==> config.mk <==
export PLATFORM = asap7
export DESIGN_NAME = split_linebuf_flat
export DESIGN_NICKNAME = d
export VERILOG_FILES = /design/src/rtl/split_linebuf_pkg.sv /design/src/rtl/split_linebuf_if.sv /design/src/rtl/split_linebuf_bank.sv /design/src/rtl/split_linebuf.sv /design/src/flat_wrapper.sv
export SDC_FILE = /design/constraint.sdc
export NUM_CORES = 1
export LEC_CHECK = 0
export ABC_AREA = 0
export CORE_MARGIN = 1
export CORE_UTILIZATION = 59
export CORNER = BC
export CTS_BUF_LIST = BUFx8_ASAP7_75t_R
export DETAILED_ROUTE_END_ITERATION = 16
export DONT_BUFFER_PORTS = 1
export GPL_TIMING_DRIVEN = 0
export PLACE_DENSITY_LB_ADDON = 0.12
export SETUP_SLACK_MARGIN = 5.0
export SYNTH_ARGS = -nofsm -noshare
export SYNTH_HDL_FRONTEND = slang
export SYNTH_SLANG_ARGS = --single-unit
==> constraint.sdc <==
# times in ps, capacitances in fF
create_clock -name clk -period 200 [get_ports clk]
set_input_delay 10 -clock clk [delete_from_list [all_inputs] [get_ports clk]]
set_output_delay 10 -clock clk [all_outputs]
set_load 0.5 [all_outputs]
==> src/rtl/split_linebuf_pkg.sv <==
// split_pkg: shared defaults and the rotated-bank index helper for split_linebuf
package split_pkg;
  localparam int DATA_WIDTH_DEF = 32;
  localparam int MAX_ROW_LEN_DEF = 32;
  localparam int KERNEL_LENGTH_DEF = 3;
  function automatic int rot_idx(input int slot, input int i, input int nbanks);
    return (slot + i) % nbanks;
  endfunction
endpackage

==> src/rtl/split_linebuf_if.sv <==
// split_linebuf_if: pixel input stream and column-vector output stream
interface split_linebuf_if import split_pkg::*; #(
  parameter int DATA_WIDTH = DATA_WIDTH_DEF,
  parameter int KERNEL_LENGTH = KERNEL_LENGTH_DEF
) ();
  logic in_valid;
  logic in_ready;
  logic [DATA_WIDTH-1:0] in_data;
  logic out_valid;
  logic out_ready;
  logic out_last;
  logic [KERNEL_LENGTH-1:0][DATA_WIDTH-1:0] out_data;
  modport master (output in_valid, in_data, out_ready, input in_ready, out_valid, out_data, out_last);
  modport slave (input in_valid, in_data, out_ready, output in_ready, out_valid, out_data, out_last);
endinterface

==> src/rtl/split_linebuf_bank.sv <==
// linebuf_bank: read-first simple dual-port row RAM whose read port holds when not enabled
module linebuf_bank import split_pkg::*; #(
  parameter int DATA_WIDTH = DATA_WIDTH_DEF,
  parameter int DEPTH = MAX_ROW_LEN_DEF
) (
  input  logic clk,
  input  logic rst,
  input  logic wen,
  input  logic [$clog2(DEPTH)-1:0] waddr,
  input  logic [DATA_WIDTH-1:0] wdata,
  input  logic ren,
  input  logic [$clog2(DEPTH)-1:0] raddr,
  output logic [DATA_WIDTH-1:0] dout
);
  logic [DATA_WIDTH-1:0] mem [DEPTH];
  logic [DATA_WIDTH-1:0] dout_d, dout_q;
  // read port returns the pre-write contents and otherwise keeps its last value
  always_comb dout_d = ren ? mem[raddr] : dout_q;
  // storage write
  always_ff @(posedge clk) if (wen) mem[waddr] <= wdata;
  // read register
  always_ff @(posedge clk) dout_q <= rst ? '0 : dout_d;
  assign dout = dout_q;
endmodule

==> src/rtl/split_linebuf.sv <==
// split_linebuf: rotating row buffer emitting one KERNEL_LENGTH-tall column per accepted pixel
module split_linebuf import split_pkg::*; #(
  parameter int DATA_WIDTH = DATA_WIDTH_DEF,
  parameter int MAX_ROW_LEN = MAX_ROW_LEN_DEF,
  parameter int KERNEL_LENGTH = KERNEL_LENGTH_DEF
) (
  input  logic clk,
  input  logic rst,
  input  logic clear,
  input  logic [$clog2(MAX_ROW_LEN+1)-1:0] cfg_row_len,
  split_linebuf_if.slave bus,
  output logic full_flag,
  output logic empty_flag
);
  localparam int NB = KERNEL_LENGTH - 1;
  localparam int CW = $clog2(MAX_ROW_LEN);
  localparam int LW = $clog2(MAX_ROW_LEN + 1);
  localparam int SW = $clog2(KERNEL_LENGTH);
  localparam int BW = (NB > 1) ? $clog2(NB) : 1;
  logic [CW-1:0] col_d, col_q;
  logic [LW-1:0] row_len_d, row_len_q, cfg_norm;
  logic [SW-1:0] rows_filled_d, rows_filled_q, wr_slot_d, wr_slot_q, rd_slot_d, rd_slot_q;
  logic out_valid_d, out_valid_q, out_last_d, out_last_q;
  logic [DATA_WIDTH-1:0] top_d, top_q;
  logic [DATA_WIDTH-1:0] bank_dout [2**BW];
  logic accept, last_col, primed;
  assign bus.in_ready = !rst && !clear && (!out_valid_q || bus.out_ready);
  assign accept = bus.in_valid && bus.in_ready;
  assign last_col = LW'(col_q) == row_len_q - LW'(1);
  assign primed = rows_filled_q == SW'(NB);
  assign cfg_norm = (cfg_row_len == '0 || cfg_row_len > LW'(MAX_ROW_LEN)) ? LW'(MAX_ROW_LEN) : cfg_row_len;
  // column/row bookkeeping and output staging for the next cycle
  always_comb begin
    col_d = clear ? '0 : accept ? (last_col ? '0 : col_q + CW'(1)) : col_q;
    row_len_d = clear ? cfg_norm : row_len_q;
    wr_slot_d = clear ? '0 : (accept && last_col) ? (wr_slot_q == SW'(NB - 1) ? '0 : wr_slot_q + SW'(1)) : wr_slot_q;
    rows_filled_d = clear ? '0 : (accept && last_col && !primed) ? rows_filled_q + SW'(1) : rows_filled_q;
    rd_slot_d = accept ? wr_slot_q : rd_slot_q;
    top_d = accept ? bus.in_data : top_q;
    out_valid_d = clear ? 1'b0 : accept ? primed : bus.out_ready ? 1'b0 : out_valid_q;
    out_last_d = clear ? 1'b0 : accept ? last_col : out_last_q;
  end
  // state registers; reset also latches the configured row length
  always_ff @(posedge clk) begin
    if (rst) begin
      col_q <= '0;
      row_len_q <= cfg_norm;
      wr_slot_q <= '0;
      rows_filled_q <= '0;
      rd_slot_q <= '0;
      top_q <= '0;
      out_valid_q <= 1'b0;
      out_last_q <= 1'b0;
    end else begin
      col_q <= col_d;
      row_len_q <= row_len_d;
      wr_slot_q <= wr_slot_d;
      rows_filled_q <= rows_filled_d;
      rd_slot_q <= rd_slot_d;
      top_q <= top_d;
      out_valid_q <= out_valid_d;
      out_last_q <= out_last_d;
    end
  end
  for (genvar g = 0; g < NB; g++) begin : g_bank
    linebuf_bank #(.DATA_WIDTH(DATA_WIDTH), .DEPTH(MAX_ROW_LEN)) u_bank (
      .clk(clk),
      .rst(rst),
      .wen(accept && wr_slot_q == SW'(g)),
      .waddr(col_q),
      .wdata(bus.in_data),
      .ren(accept),
      .raddr(col_q),
      .dout(bank_dout[g])
    );
  end
  for (genvar g = NB; g < 2**BW; g++) begin : g_pad
    assign bank_dout[g] = '0;
  end
  for (genvar i = 0; i < NB; i++) begin : g_col
    assign bus.out_data[i] = bank_dout[BW'(rot_idx(int'(rd_slot_q), i, NB))];
  end
  assign bus.out_data[KERNEL_LENGTH-1] = top_q;
  assign bus.out_valid = out_valid_q;
  assign bus.out_last = out_last_q;
  assign full_flag = primed;
  assign empty_flag = rows_filled_q == '0 && col_q == '0;
endmodule

==> src/flat_wrapper.sv <==
// flat-port wrapper written by rule: the top's interface ports become plain ports
module split_linebuf_flat import split_pkg::*;
#(
  parameter int DATA_WIDTH = DATA_WIDTH_DEF,
  parameter int MAX_ROW_LEN = MAX_ROW_LEN_DEF,
  parameter int KERNEL_LENGTH = KERNEL_LENGTH_DEF
)
  (clk, rst, clear, cfg_row_len, full_flag, empty_flag, bus_in_valid, bus_in_data, bus_out_ready, bus_in_ready, bus_out_valid, bus_out_data, bus_out_last);
  split_linebuf_if #(.DATA_WIDTH(DATA_WIDTH), .KERNEL_LENGTH(KERNEL_LENGTH)) bus_i ();
  input  logic clk;
  input  logic rst;
  input  logic clear;
  input  logic [$clog2(MAX_ROW_LEN+1)-1:0] cfg_row_len;
  output logic full_flag;
  output logic empty_flag;
  input wire logic [$bits(bus_i.in_valid)-1:0] bus_in_valid;
  input wire logic [$bits(bus_i.in_data)-1:0] bus_in_data;
  input wire logic [$bits(bus_i.out_ready)-1:0] bus_out_ready;
  output wire logic [$bits(bus_i.in_ready)-1:0] bus_in_ready;
  output wire logic [$bits(bus_i.out_valid)-1:0] bus_out_valid;
  output wire logic [$bits(bus_i.out_data)-1:0] bus_out_data;
  output wire logic [$bits(bus_i.out_last)-1:0] bus_out_last;
  assign bus_i.in_valid = bus_in_valid;
  assign bus_i.in_data = bus_in_data;
  assign bus_i.out_ready = bus_out_ready;
  assign bus_in_ready = bus_i.in_ready;
  assign bus_out_valid = bus_i.out_valid;
  assign bus_out_data = bus_i.out_data;
  assign bus_out_last = bus_i.out_last;
  split_linebuf #(.DATA_WIDTH(DATA_WIDTH), .MAX_ROW_LEN(MAX_ROW_LEN), .KERNEL_LENGTH(KERNEL_LENGTH)) u_core (.clk(clk), .rst(rst), .clear(clear), .cfg_row_len(cfg_row_len), .bus(bus_i), .full_flag(full_flag), .empty_flag(empty_flag));
endmodule
==> metrics.txt <==
Final Non-Filler Cells 6596; CP Launch Type flop; Mapped Area 747 sq um; TritonCTS clock tree built; status complete, but fails checks; M3 Resource Use GR 42.2%; die span in y 37.6 um; leading area contributor after synthesis DFFHQNx1; clock insertion delay at the later pin of the skew report 84 ps; drt total wl 27500 um; Vias/cell 9.08; critical path arrival 331 ps; Pleak 695 nW; post-synthesis average cell area 0.131 sq um; Setup Crit Path Kind flop to flop; Min-Delay Path Class input pin to flop; Synth Net Count 5757; Worst slew margin 64.9%; IO Count 144; Antenna Nets Post-Route 0; GRT busiest layer M2; Final Slew Violations 0; most common cell after layout, fill and taps aside NAND2x1; min setup slack post-route -56.6 ps; total global routing overflow 0; Placement Rows 131; placed cells 6042; Fin. Hold Viols 0; top post-synthesis cells by area DFFHQNx1 (43%), NAND2x1 (17%), OA21x2 (15%); CP cell instances BUFx6f > INVx5 > BUFx12f > BUFx4f > OAI21x1 > AO221x1 > OR5x1 > OA31x2; I/O Buffers 0; CP endpoint kind flop; Seq cells post-synth 1105; GP Congestion 0.726; ANT cells 0; gr usage total 22.6%; Peak VDD IR 7720 uV; most frequent cells in the layout NAND2x1 (1300), OA21x2 (1105), DFFHQNx1 (1104); FILL cells 6355; slowest cell on the critical path DFFHQNx1; failing checks setup timing; drt pass-1 iters 5; pin count of the biggest net entering global routing 17; Synth warnings 1; RSZ-0062 raised after global routing yes; Area Overhead vs Synth 13.1%; FF/Latch Area 322 sq um; core box area 1260 sq um; clock root cell BUFx8; Avg WL per Cell 4.16 um; share of the synthesized area in the top cell type 43.1%; drt initial violations 1665; starting density of the core 59.4%; PwrDens 20400 nW/um^2; Vias 59900; post-synthesis sequential area ratio 43.1%; final net count 6207; global-route wire length before repair 35900 um; post-synth cell types 35; Cells after Synth 5714; multi-input logic area 368 sq um; Max Freq 3900 MHz; fraction of layout cells with a size suffix above 1 47.2%; Final period util 128%; drt drc 0; clock buffer depth 3; crit path time final 257 ps; CTS sink cnt 1105; post-DP HPWL 19700 um; worst path required time 274 ps; GR Util M4 13.6%; Worst Max-Slew Pin Slew 112 ps; CTS clk-pin slew, worst paths 12 ps; Setup-failing EPs final 1097; largest stage delay on the critical path 45 ps; CTS H-Tree Depth 4; Die W 37.6 um; delay-heaviest family, CP buffers and inverters; M2 Use GR 46.6%; area of the die 1410 sq um; Max Cap Viol 0; Buffers & Inverters on Critical Path 4; vias in the first global route 48400; Final Skew 6.14 ps; Num CTS Buffers 132; Final TNS setup -41324 ps; Max Fanout on Critical Path 10
-- kinds of logic (layout without fill, tap and decap cells) --
| kind of cell | count (synthesis) | in the layout | synth area share [%] |
|---|---|---|---|
| AOI/OAI and AO/OA | 1786 | 1786 | 26.1 |
| buffers and inverters | 992 | 1546 | 8.93 |
| xor gates and xnor gates | 9 | 9 | 0.195 |
| and+or+nand+nor | 1822 | 1822 | 21.6 |
| DFF | 1105 | 1105 | 43.1 |
-- cells in the mapped netlist (all sizes together) --
cell,number
OAI21,100
AO32,24
OA21,1105
NAND2,1444
OA31,32
AND2,20
AO21,83
AO222,12
INV,433
AO33,25
AOI21,5
AO221,17
OR3,66
XNOR2,6
XOR2,3
OR4,11
NOR2,37
AND5,1
AND4,8
NOR3,1
OR2,136
AND3,43
DFFHQN,1105
OA211,383
BUF,559
OR5,55
-- worst reg2reg max path, stage delays in order (launching register included) --
cell and delay [ps]:
DFFHQNx1 45, BUFx6f 21, INVx5 13, BUFx12f 21, BUFx4f 29, OAI21x1 25, AO221x1 30, OR5x1 33
OA31x2 30
-- metrics by stage --
stage	power [mW]	worst slack, ps	hold slack, ps	utilization, %	area, sq um
finish	17.2	-56.6	10.0	67.2	845
global route	17.4	-56.5	5.68	67.2	845
CTS	17.0	-44.6	0.522	66.6	838
detailed placement	10.2	-73.5	15.2	61.7	776
global placement	10.2	-74.1	14.7	61.7	776
floorplan	9.93	-12.3	13.6	-	766
-- repair_timing --
| action | CTS | global route |
|---|---|---|
| gates resized for setup | 255 | 87 |
| pin swaps | 30 | 37 |
| gates cloned | 3 | 10 |
| setup buffers | 20 | 27 |
| setup endpoints to repair | 1099 | 1097 |
| hold buffers | 256 | 0 |
| endpoints found under the hold margin | 1103 | 0 |
-- where the power goes --
part	leakage (nW)	internal (mW)	switching, mW	total (mW)
clock network	27.1	3.85	3.22	7.07
registers	144	8.63	0.183	8.81
logic	524	0.653	0.666	1.32
total	695	13.1	4.07	17.2
-- layout make-up --
| cell class | count | share of cell area, % |
|---|---|---|
| plain buffers | 559 | 8.08 |
| flip-flops and latches | 1105 | 38.1 |
| repair buffers | 316 | 2.94 |
| multi-input cells | 3617 | 43.5 |
| inverters | 433 | 2.26 |
| well taps | 328 | 1.13 |
| clock buffers | 167 | 3.46 |
| clock inverters | 71 | 0.428 |
-- routing by layer --
| metal | share of wire, % | wire [um] | up-vias |
|---|---|---|---|
| M3 | 44 | 12100 | 6387 |
| M5 | 5.2 | 1430 | 150 |
| M6 | 1.1 | 291 | 39 |
| M4 | 20 | 5400 | 1017 |
| M7 | 0.66 | 182 | - |
| M2 | 29 | 8070 | 32400 |
| M1 | - | - | 19900 |
-- state kept, by name, summed over array words and instances, names as in the netlist --
| signal | count |
|---|---|
| u_core.wr_slot_q | 2 |
| u_core.bus.out_valid | 1 |
| u_core.rows_filled_q | 2 |
| u_core.g_bank.u_bank.dout | 32 |
| u_core.top_q | 32 |
| u_core.bus.out_last | 1 |
| u_core.row_len_q | 6 |
| u_core.g_bank.u_bank.mem | 1024 |
| u_core.col_q | 5 |
-- path summary, 6_finish.rpt --
path	from	slack [ps]	endpoint	depth (start not counted)
worst min register to register	u_core.g_bank[0].u_bank.mem[15][20]$_DFFE_PP_	44	u_core.g_bank[0].u_bank.mem[15][20]$_DFFE_PP_	2
worst min-delay path	bus_in_data[13]	10	u_core.g_bank[0].u_bank.mem[0][13]$_DFFE_PP_	7
worst max register to register	u_core.col_q[1]$_SDFFE_PP0P_	-57	u_core.g_bank[0].u_bank.dout[6]$_SDFFE_PP0P_	8
worst max-delay path	u_core.col_q[1]$_SDFFE_PP0P_	-57	u_core.g_bank[0].u_bank.dout[6]$_SDFFE_PP0P_	8
(Power assumes the default switching activity.)
